--- config.mk ---
export PLATFORM = ihp-sg13g2
export DESIGN_NAME = serial_subtractor
export DESIGN_NICKNAME = d
export VERILOG_FILES = /design/src/rtl/serial_subtractor_pkg.sv /design/src/rtl/fullsubtractor_struct.sv /design/src/rtl/serial_subtractor.sv
export SDC_FILE = /design/constraint.sdc
export NUM_CORES = 1
export LEC_CHECK = 0
export BUFFER_PORTS_ARGS = -buffer_cell sg13g2_buf_2
export CORE_MARGIN = 20
export CORE_UTILIZATION = 31
export CTS_CLUSTER_DIAMETER = 200
export DETAILED_ROUTE_END_ITERATION = 6
export SYNTH_ARGS = -nofsm -noshare
export SYNTH_HDL_FRONTEND = slang
export SYNTH_SLANG_ARGS = --single-unit
export TNS_END_PERCENT = 100
--- constraint.sdc ---
create_clock -name clk -period 1.2 [get_ports clk]
set_clock_uncertainty 0.15 [all_clocks]
set_input_delay 0.06 -clock clk [delete_from_list [all_inputs] [get_ports clk]]
set_output_delay 0.06 -clock clk [all_outputs]
set_load 0.02 [all_outputs]
--- src/rtl/serial_subtractor_pkg.sv ---
// Shared definitions for the bit-serial subtractor: FSM state encoding and
// counter sizing.
package serial_subtractor_pkg;

  typedef enum logic [1:0] {
    ST_IDLE = 2'd0,
    ST_RUN  = 2'd1,
    ST_DONE = 2'd2
  } state_t;

  localparam int SUB_WIDTH = 8;
  localparam int CNT_W     = $clog2(SUB_WIDTH);

  // Bit-counter width for an arbitrary operand width; never narrower than 1.
  function automatic int cnt_width(input int w);
    return (w < 2) ? 1 : $clog2(w);
  endfunction

endpackage

--- src/rtl/fullsubtractor_struct.sv ---
// Gate-level full-subtractor cell: diff = x ^ y ^ bin,
// bout = (~x & y) | (~(x ^ y) & bin).
module fullsubtractor_struct (
  input  logic x,
  input  logic y,
  input  logic borrow_in,
  output logic diff,
  output logic borrow_out
);

  wire x_xor_y;
  wire x_n;
  wire xy_n;
  wire brw_gen;
  wire brw_prop;

  xor g_xor0 (x_xor_y, x, y);
  xor g_xor1 (diff, x_xor_y, borrow_in);
  not g_not0 (x_n, x);
  and g_and0 (brw_gen, x_n, y);
  not g_not1 (xy_n, x_xor_y);
  and g_and1 (brw_prop, xy_n, borrow_in);
  or  g_or0  (borrow_out, brw_gen, brw_prop);

endmodule

--- src/rtl/serial_subtractor.sv ---
// Bit-serial subtractor: diff = a - b, LSB first, one full-subtractor cell
// plus a registered borrow, with a start/busy/done handshake.
module serial_subtractor
  import serial_subtractor_pkg::*;
#(
  parameter int WIDTH = 8
) (
  input  logic             clk,
  input  logic             rst,
  input  logic             start,
  input  logic [WIDTH-1:0] a,
  input  logic [WIDTH-1:0] b,
  output logic             busy,
  output logic             done,
  output logic [WIDTH-1:0] diff,
  output logic             borrow_out,
  output logic             overflow
);

  localparam int CW = cnt_width(WIDTH);
  localparam logic [CW-1:0] LAST_BIT = CW'(WIDTH - 1);

  state_t          state;
  state_t          state_nxt;
  logic [WIDTH-1:0] a_sh;
  logic [WIDTH-1:0] b_sh;
  logic            bor;
  logic [CW-1:0]   cnt;
  logic            cell_d;
  logic            cell_bout;
  logic            accept;
  logic            last_bit;

  fullsubtractor_struct u_cell (
    .x          (a_sh[0]),
    .y          (b_sh[0]),
    .borrow_in  (bor),
    .diff       (cell_d),
    .borrow_out (cell_bout)
  );

  assign accept   = start && ((state == ST_IDLE) || (state == ST_DONE));
  assign last_bit = (cnt == LAST_BIT);

  // Next-state logic
  always_comb begin
    state_nxt = state;
    case (state)
      ST_IDLE: begin
        if (start) state_nxt = ST_RUN;
        else       state_nxt = ST_IDLE;
      end
      ST_RUN: begin
        if (last_bit) state_nxt = ST_DONE;
        else          state_nxt = ST_RUN;
      end
      ST_DONE: begin
        if (start) state_nxt = ST_RUN;
        else       state_nxt = ST_IDLE;
      end
      default: state_nxt = ST_IDLE;
    endcase
  end

  // State register and registered handshake outputs
  always_ff @(posedge clk) begin
    if (rst) begin
      state <= ST_IDLE;
      busy  <= 1'b0;
      done  <= 1'b0;
    end else begin
      state <= state_nxt;
      busy  <= (state_nxt == ST_RUN);
      done  <= (state_nxt == ST_DONE);
    end
  end

  // Serial datapath: operand shifters, borrow flop, counter and result flags
  always_ff @(posedge clk) begin
    if (rst) begin
      a_sh       <= '0;
      b_sh       <= '0;
      bor        <= 1'b0;
      cnt        <= '0;
      diff       <= '0;
      borrow_out <= 1'b0;
      overflow   <= 1'b0;
    end else if (accept) begin
      a_sh       <= a;
      b_sh       <= b;
      bor        <= 1'b0;
      cnt        <= '0;
      diff       <= '0;
      borrow_out <= 1'b0;
      overflow   <= 1'b0;
    end else if (state == ST_RUN) begin
      a_sh <= {1'b0, a_sh[WIDTH-1:1]};
      b_sh <= {1'b0, b_sh[WIDTH-1:1]};
      diff <= {cell_d, diff[WIDTH-1:1]};
      bor  <= cell_bout;
      cnt  <= cnt + CW'(1);
      // Overflow is the borrow into the MSB disagreeing with the borrow out.
      if (last_bit) begin
        borrow_out <= cell_bout;
        overflow   <= bor ^ cell_bout;
      end else begin
        borrow_out <= borrow_out;
        overflow   <= overflow;
      end
    end else begin
      a_sh       <= a_sh;
      b_sh       <= b_sh;
      bor        <= bor;
      cnt        <= cnt;
      diff       <= diff;
      borrow_out <= borrow_out;
      overflow   <= overflow;
    end
  end

endmodule
Word-level counts from Yosys, hierarchy flattened
Index checks and enable logic that the tools add are counted.
Widths: inputs -> output; s select.

operators by class
  eq/ne operators = 5
  reductions and logical operators = 7
  bitwise gates (word level) = 8
  mux-type cells = 7
  $add $sub $neg = 1

operators with widths
  kind                 number
  $mux 8               4
  $eq 2x1->1 const B   2
  $eq 2x2->1 const B   2
  $pmux 2 s2           1
  $reduce_or 2->1      2
  $add 3x1->3 const B  1
  $eq 3x3->1 const B   1
  $xor 1x1->1          3
  $and 1x1->1          2
  $logic_not 2->1      1
  $mux 2               1
  $not 1->1            2
  $reduce_and 2->1     1
  $reduce_bool 2->1    1
  $logic_and 1x1->1    1
  $logic_or 1x1->1     1
  $mux 1               1
  $or 1x1->1           1

word-level totals
  register bits = 34
  logic and storage cells = 38
  input bits = 19
  output and inout port bits = 12

Depth between registers and ports, before layout
Gate-level depths: netlist (run 1).

  depth after elaboration = 5
  gate-level depth with buffers = 6
  mapped depth without buffers = 4

Hierarchy
From an unflattened synthesis (run 1), not the netlist that was laid out.

unflattened totals
  cells, all modules = 164
  area, all modules = 2970.1 um^2

by module, submodules not included
  module                 sequential area each (um^2)  instances  area an instance (um^2)  cells an instance
  serial_subtractor      1567.6                       1          2917.5                   159
  fullsubtractor_struct  0.0                          1          52.6                     5

Worst setup path after synthesis (run 1)
Ideal clock, no wire load.

  kind = flip-flop to flip-flop
  from = register, netlist name busy
  to = register a_sh[5]
  slack = 139 ps
  required time = 924 ps
  setup time = 126 ps
  arrival time = 785 ps
  cell stages (with the launch flop) = 6
  path buffers = 1
  path through = dfrbpq_1 nor2b_2 buf_8 mux2_1 nor2_1 nor3_2

RTL lines
  item                  line                      RTL
  end signal, assigned  serial_subtractor.sv:97   a_sh <= {1'b0, a_sh[WIDTH-1:1]};
  end signal, assigned  serial_subtractor.sv:111  a_sh <= a_sh;
  end, declared         serial_subtractor.sv:25   logic [WIDTH-1:0] a_sh;

Final worst setup path (run 1)
  from = input port start
  to = register b_sh[5]

on the way
  cells in the longest elaborated chain, start to end = 2
  elaborated cells between the ends (all ways) = 3
  those cells by class = mux (1); reduce/logical (2)

ends and longest elaborated chain
  item                                         line                      RTL
  start, declared                              serial_subtractor.sv:10   input logic start,
  $logic_and 1x1->1 (*)                        serial_subtractor.sv:42   assign accept = start && ((state == ST_IDLE) || (state == ST_DONE));
  $mux 8 or $reduce_bool 2->1 (tied branches)  --
  end signal, assigned                         serial_subtractor.sv:98   b_sh <= {1'b0, b_sh[WIDTH-1:1]};
  end signal, assigned                         serial_subtractor.sv:112  b_sh <= b_sh;
  end, declared                                serial_subtractor.sv:26   logic [WIDTH-1:0] b_sh;

Mark *: on every way between the ends. The rest lies on a longest branch, timed or not.
A chain may end at the register's enable or synchronous reset.

==> results.rst, run 1 <==
.. list-table::
   :header-rows: 1

   * - Metric
     - Value
   * - Max Root-Sink Buffers
     - 2
   * - Num CTS Buffers
     - 9
   * - Area fraction of the dominant cell type after synthesis
     - 0.539
   * - Number of DRC violations after detailed-routing iteration 0
     - 65
   * - Total Die Area
     - 18700 um2
   * - Growth of design area from synthesis to finish
     - 28.4%
   * - Required time of the critical path
     - 1130 ps
   * - Routed WL
     - 5010 um
   * - CP max FO
     - 8
   * - Worst Hold Margin
     - 146 ps
   * - Mapped Avg Cell Area
     - 17.6 um2
   * - Post-synthesis share of cell area spent on and, or, nand and nor gates
     - 0.273
   * - Fill cells
     - 565
   * - Worst voltage drop across the vdd grid
     - 0.0119 V
   * - CTS H-tree lvls
     - 3
   * - Via density per instance
     - 4.99
   * - Antenna Cells
     - 0
   * - Endpoint kind of the worst setup timing path
     - flop
   * - Cell area after synthesis
     - 2910 um2
   * - Worst-case headroom to the max-slew limit
     - 0.926
   * - Sequential share of the synthesized area
     - 0.539
   * - Mapped Cells
     - 165
   * - # setup viols final
     - 0
   * - Number of cells on the worst reg-to-reg path
     - 5
   * - Commonest cells in the netlist
     - sg13g2_nor2_1, sg13g2_dfrbpq_1, sg13g2_nand2_1, sg13g2_a21oi_1, sg13g2_nor4_1
   * - Yosys reg bits
     - 32
   * - RSZ-0062 raised after global routing
     - false
   * - Wire length of the first global-routing pass
     - 8320 um
   * - Setup crit start kind
     - input port
   * - Fraction of final layout cells sized beyond drive strength 1
     - 0.199
   * - Number of max-slew violations in the final report
     - 0
   * - Final worst path period share
     - 0.936
   * - Number of tap cells inserted
     - 0
   * - Effective utilization at floorplan
     - 0.332
   * - Overall die height
     - 137 um
   * - Synth warn
     - 1
   * - Primary FF master, synth
     - sg13g2_dfrbpq_1
   * - Xor/xnor cell area share of the yosys netlist
     - 0.0250
   * - Number of antenna violations at the first check in global routing
     - 0
   * - Share of the synthesized area in compound gates (AO/OA/AOI/OAI)
     - 0.0617
   * - Cell accounting for the most synthesized area
     - sg13g2_dfrbpq_1
   * - Crit path DAT
     - 1050 ps
   * - Largest family of logic cells by synthesized area
     - simple AND/OR/NAND/NOR gates
   * - Router iterations before antenna repair
     - 4
   * - Leakage power of the design
     - 327 nW
   * - Leading cell type by number of instances after synthesis
     - sg13g2_nor2_1
   * - Min-delay worst type
     - reg -> reg
   * - Final Net Count
     - 277
   * - Input/output buffers
     - 30
   * - Number of global-route vias before repair
     - 1355
   * - Cell depth of the worst hold path
     - 2
   * - Width of the die
     - 137 um
   * - Global Route Usage Sum
     - 0.0400
   * - Clock tree root driver cell
     - sg13g2_buf_4
   * - Multiplexer share of the synthesized area
     - 0.0256
   * - Outcome
     - complete, no violations
   * - Number of top-level pins
     - 31
   * - Ratio of total power to cell area
     - 610 nW/um2
   * - Leading cell types by total area after synthesis
     - sg13g2_dfrbpq_1, sg13g2_nor2_1, sg13g2_nand2_1
   * - Clock sinks
     - 32
   * - Final-layout setup total negative slack
     - 0 ps
   * - Fin. Hold Viols
     - 0
   * - Overflow after GRT
     - 0
   * - Maximum number of pins on one net before global-route repair
     - 9
   * - Pins over their fanout limit
     - 0
   * - Antenna-violating nets left
     - 0
   * - DR vias
     - 1277
   * - WL/cell
     - 19.6 um
   * - Minimum clock period
     - 1120 ps
   * - Worst slew pin tran
     - 185 ps
   * - Max-cap violations
     - 0
   * - Wire length on Metal2
     - 2780 um
   * - Half-perimeter wire length after detailed placement
     - 3690 um
   * - Maximum achievable frequency
     - 0.890 GHz
   * - Number of design rule violations left after detail routing
     - 0
   * - Clock input transition at the sequential cells of the worst setup and hold paths
     - 40 ps
   * - Clock insertion delay at the later pin of the skew report
     - 220 ps
   * - Metal3 WL post-DR
     - 2180 um
   * - Unique cell type count in the Yosys netlist
     - 28
   * - CTS tree
     - done
   * - Floorplan Core Area
     - 8750 um2
   * - Row cnt
     - 24
   * - GP Congestion
     - 0.487
   * - Critical path class
     - in -> reg
   * - Length of routed Metal4 wiring
     - 53 um
report_power, final:
part           internal, W  switching [W]  total, W
Clock             0.000274       0.000245  0.000519
Combinational     0.000114       0.000111  0.000225
Sequential         0.00151      0.0000264   0.00153
worst paths after layout:
| path | end | slack [ps] | from |
|---|---|---|---|
| worst max register to register | diff[7] | 90 | busy |
| worst min-delay path | diff[0] | 150 | diff[0] |
| worst min register to register | diff[0] | 150 | diff[0] |
| worst max-delay path | b_sh[5] | 80 | start |
registers in the layout, summed over array words and instances (netlist names):
name        flops
cnt             3
overflow        1
done            1
borrow_out      1
bor             1
busy            1
a_sh            8
b_sh            8
diff            8
critical path, stage by stage:
cell and delay [ps]:
sg13g2_dlygate4sd3_1 370, sg13g2_buf_2 90, sg13g2_nand2b_1 110, sg13g2_buf_1 200, sg13g2_nor2_1 70, sg13g2_nor4_1 150
metal layers:
| metal | vias up | share of wire | track usage |
|---|---|---|---|
| Metal2 | 533 | 0.55 | 0.102 |
| Metal5 | - | 0 | 0 |
| Metal1 | 728 | - | - |
| Metal3 | 16 | 0.43 | 0.0633 |
| Metal4 | 0 | 0.011 | 0 |
area by class of cell:
class,count,area [um2],share of cell area
Timing Repair Buffer,61,679,0.182
Inverter,1,5.44,0.00146
Tie cell,32,232,0.0622
Clock buffer,9,131,0.0350
Sequential cell,32,1570,0.420
Multi-Input combinational cell,121,1120,0.300
stage by stage:
step	cell area, um2	std cells	utilization	setup WS [ps]	power (W)
finish	3730	256	0.427	77.0	0.00228
global route	3730	256	0.427	0.314	0.00237
CTS	3730	256	0.427	90.9	0.00230
detailed placement	3310	229	0.378	104	0.00174
global placement	3310	229	0.378	103	0.00174
floorplan	3130	196	-	139	0.00171
placed cells by master (no fill, tap or decap), types with 3 or more instances in the layout:
cell type              n
sg13g2_a21oi_1        14
sg13g2_a22oi_1         4
sg13g2_and2_1          4
sg13g2_buf_1          11
sg13g2_buf_2          31
sg13g2_buf_4           9
sg13g2_dfrbpq_1       32
sg13g2_dlygate4sd3_1  18
sg13g2_mux2_1          3
sg13g2_nand2_1        18
sg13g2_nand3_1         4
sg13g2_nor2_1         39
sg13g2_nor3_1          7
sg13g2_nor4_1          8
sg13g2_tiehi          32
sg13g2_xnor2_1         3
logic make-up after synthesis:
logic type	Yosys count
AO/OA/AOI/OAI	19
XOR/XNOR	5
buffers and inverters	11
flip-flops	32
multiplexers	4
other	1
AND/OR/NAND/NOR	93
what timing repair did:
action | 4_1_cts | 5_1_grt
hold endpoints to repair | 21 | 0
setup buffers | 0 | 0
resized for setup | 0 | 0
hold buffers | 18 | 0
Power figures use the tool's default switching activity.
==> inputs of run 2 (changes only) <==
- ABC_AREA: default -> 1
- SKIP_CTS_REPAIR_TIMING: default -> 1
- clock period: 1.2 -> 1.35 ns (I/O delays scaled with it)
==> results.rst, run 2 <==
.. list-table::
   :header-rows: 1

   * - Metric
     - Value
   * - Number of top-level pins
     - 31 (unchanged)
   * - Metal3 track utilization from global routing
     - 0.0682 (+0.00492)
   * - Number of DRC violations after detailed-routing iteration 0
     - 47 (-28%)
   * - Min-delay worst type
     - in -> reg
   * - Primary FF master, synth
     - sg13g2_dfrbpq_1
   * - Global Route Usage Sum
     - 0.0405 (+0.000507)
   * - Critical path class
     - reg -> reg
   * - Number of tap cells inserted
     - 0 (unchanged)
   * - Clock input transition at the sequential cells of the worst setup and hold paths
     - 40 ps (about the same)
   * - Setup crit start kind
     - flop
   * - Worst Hold Margin
     - 29.1 ps (-117 ps)
   * - Effective utilization at floorplan
     - 0.327 (-0.00531)
   * - Number of max-slew violations in the final report
     - 0 (unchanged)
   * - List of cells traversed by the critical path
     - inv_4 -> nor2_2 -> buf_1 -> nor2_2 -> a22oi_1 -> nor2_1
   * - Overflow after GRT
     - 0 (unchanged)
   * - Required time of the critical path
     - 1310 ps (+180 ps)
   * - Width of the die
     - 135 um (-1.3%)
   * - Clock insertion delay at the later pin of the skew report
     - 220 ps (about the same)
   * - Sum of internal, switching and leakage power
     - 0.00206 W (-9.5%)
   * - DR vias
     - 1300 (+1.8%)
   * - # setup viols final
     - 0 (unchanged)
   * - Cell depth of the worst hold path
     - 5 (+3)
   * - CP max FO
     - 8 (unchanged)
   * - Critical path depth
     - 6 (unchanged)
   * - Num CTS Buffers
     - 9 (unchanged)
   * - Synth warn
     - 1 (unchanged)
   * - Cell accounting for the most synthesized area
     - sg13g2_dfrbpq_1
   * - Unique cell type count in the Yosys netlist
     - 22 (-21%)
   * - Growth of design area from synthesis to finish
     - 31.7%
   * - Top library cells by usage in the layout, fill and taps aside
     - sg13g2_dfrbpq_1, sg13g2_tiehi, sg13g2_buf_2
   * - Number of antenna violations at the first check in global routing
     - 0 (unchanged)
   * - Number of design rule violations left after detail routing
     - 0 (unchanged)
   * - Number of cells on the worst reg-to-reg path
     - 6 (+1)
   * - Maximum number of pins on one net before global-route repair
     - 9 (unchanged)
   * - Final worst path period share
     - 0.811
   * - Final-layout setup total negative slack
     - 0 ps (unchanged)
   * - Ratio of total power to cell area
     - 558 nW/um2 (-8.6%)
   * - CP Buf/Inv Count
     - 2 (-1)
   * - RSZ-0062 raised after global routing
     - false
   * - Worst Setup Slack post-DPL
     - 265 ps (+161 ps)
   * - Worst-case headroom to the max-slew limit
     - 0.924 (-0.00253)
   * - Total Die Area
     - 18300 um2 (-2.5%)
   * - Via density per instance
     - 4.83 (-3.1%)
   * - Maximum achievable frequency
     - 0.913 GHz
   * - CTS H-tree lvls
     - 3 (unchanged)
   * - Antenna-violating nets left
     - 0 (unchanged)
   * - Mapped Cells
     - 177 (+7.3%)
   * - Minimum clock period
     - 1100 ps
   * - Routed WL
     - 5080 um (+1.5%)
   * - Sequential share of the synthesized area
     - 0.559 (+0.0199)
   * - Setup slack after layout
     - 255 ps (+178 ps)
   * - Floorplan Core Area
     - 8580 um2 (-2.0%)
   * - Row cnt
     - 24 (unchanged)
   * - Clock tree root driver cell
     - sg13g2_buf_4
   * - Fin. Hold Viols
     - 0 (unchanged)
   * - Clock sinks
     - 32 (unchanged)
   * - Area fraction of the dominant cell type after synthesis
     - 0.559 (+0.0199)
   * - Worst voltage drop across the vdd grid
     - 0.00161 V (-86%)
   * - Half-perimeter wire length after detailed placement
     - 3800 um (+3.1%)
   * - Leading cell type by number of instances after synthesis
     - sg13g2_dfrbpq_1
   * - Pins over their fanout limit
     - 0 (unchanged)
   * - Biggest regs
     - a_sh (8), b_sh (8), diff (8)
   * - Overall die height
     - 135 um (-1.3%)
   * - Metal4 track demand over resource in global routing
     - 0 (unchanged)
   * - Commonest cells in the netlist
     - sg13g2_dfrbpq_1, sg13g2_nand2_1, sg13g2_nor2_1, sg13g2_o21ai_1, sg13g2_nor3_1
   * - Max-cap violations
     - 0 (unchanged)
   * - Mapped Avg Cell Area
     - 15.8 um2 (-10%)
   * - Yosys reg bits
     - 32 (unchanged)
   * - Crit-path max cell delay
     - 240 ps (-130 ps)
   * - CP top delay family
     - simple AND/OR/NAND/NOR gates
   * - Library cell appearing most often on the critical path
     - sg13g2_nor2_2
   * - Max Root-Sink Buffers
     - 2 (unchanged)
   * - Outcome
     - complete, no violations
   * - Input/output buffers
     - 30 (unchanged)
   * - Endpoint kind of the worst setup timing path
     - flop
   * - CTS tree
     - done
   * - Wire length of the first global-routing pass
     - 7690 um (-7.6%)
   * - Cell with the biggest individual delay on the critical path
     - sg13g2_dfrbpq_1
   * - Worst slew pin tran
     - 191 ps (+6.33 ps)
   * - WL/cell
     - 18.9 um (-3.4%)
   * - Router iterations before antenna repair
     - 4 (unchanged)
   * - Crit path DAT
     - 1050 ps (about the same)
   * - Busiest grt layer
     - Metal2
   * - Final Net Count
     - 290 (+4.7%)
   * - Cell area after synthesis
     - 2810 um2 (-3.6%)
   * - Number of global-route vias before repair
     - 1299 (-4.1%)
   * - Antenna Cells
     - 0 (unchanged)
   * - Leakage power of the design
     - 323 nW (-1.2%)
   * - Fraction of final layout cells sized beyond drive strength 1
     - 0.190 (-0.00963)
   * - Leading cell types by total area after synthesis
     - sg13g2_dfrbpq_1, sg13g2_nand2_1, sg13g2_nor2_1
   * - GR Layer Usage Metal2
     - 0.0973 (-0.00420)
   * - GP Congestion
     - 0.504 (+3.4%)
==> run 2: cell types whose count changed after synthesis, moves of 3 or more <==
cell / delta
sg13g2_buf_8: -3
sg13g2_nor2_1: -12
sg13g2_inv_1: +12
sg13g2_nand3_1: -3
sg13g2_mux2_1: -3
sg13g2_and2_1: -3
sg13g2_nor4_1: -8
sg13g2_o21ai_1: +17
sg13g2_nor3_1: +8
sg13g2_nand2_1: +13
==> run 2: metrics by stage <==
step / util / std cells / area, um2
2_1_floorplan: - / 208 / 3030
3_3_place_gp: 0.383 / 243 / 3290
3_5_place_dp: 0.383 / 243 / 3290
4_1_cts: 0.398 / 252 / 3420
5_1_grt: 0.431 / 269 / 3690
6_report: 0.431 / 269 / 3690
==> run 2: area by class of cell <==
class                      instances  area (um2)
sequential                        32        1570
multi-input combinational        123        1040
tie                               32         232
inverter                          15        88.9
timing repair buffer              58         633
fill                             535        4880
clock buffer                       9         131
==> run 2: final timing paths <==
check,startpoint,end,slack (ps)
worst max-delay path,busy,a_sh[7],250
worst min-delay path,start,a_sh[3],30
worst max register to register,busy,a_sh[7],250
worst min register to register,diff[0],diff[0],140
==> run 2: cell families after synthesis <==
family                    Yosys count  share of synthesized area
xor gates and xnor gates            1                    0.00517
and+or+nand+nor                    87                      0.251
DFF                                32                      0.559
other                               1                    0.00259
AOI/OAI and AO/OA                  35                      0.115
buffers and inverters              21                     0.0673
==> run 2: per-layer routing <==
metal   share of wire  vias to the layer above  wire, um
Metal2           0.54                      533      2730
Metal3           0.45                       13      2310
Metal5              0                        -         0
Metal1              -                      754         -
Metal4         0.0087                        0        44
==> run 2: worst register-to-register path: stages (launching register included) <==
cell and delay [ps]:
sg13g2_dfrbpq_1 240, sg13g2_inv_4 50, sg13g2_nor2_2 100, sg13g2_buf_1 170, sg13g2_nor2_2 130, sg13g2_a22oi_1 100, sg13g2_nor2_1 40
==> run 2: power breakdown <==
part           total, W  internal [W]  switching [W]
registers       0.00138       0.00136      0.0000247
logic          0.000219     0.0000988       0.000121
clock network  0.000460      0.000243       0.000216
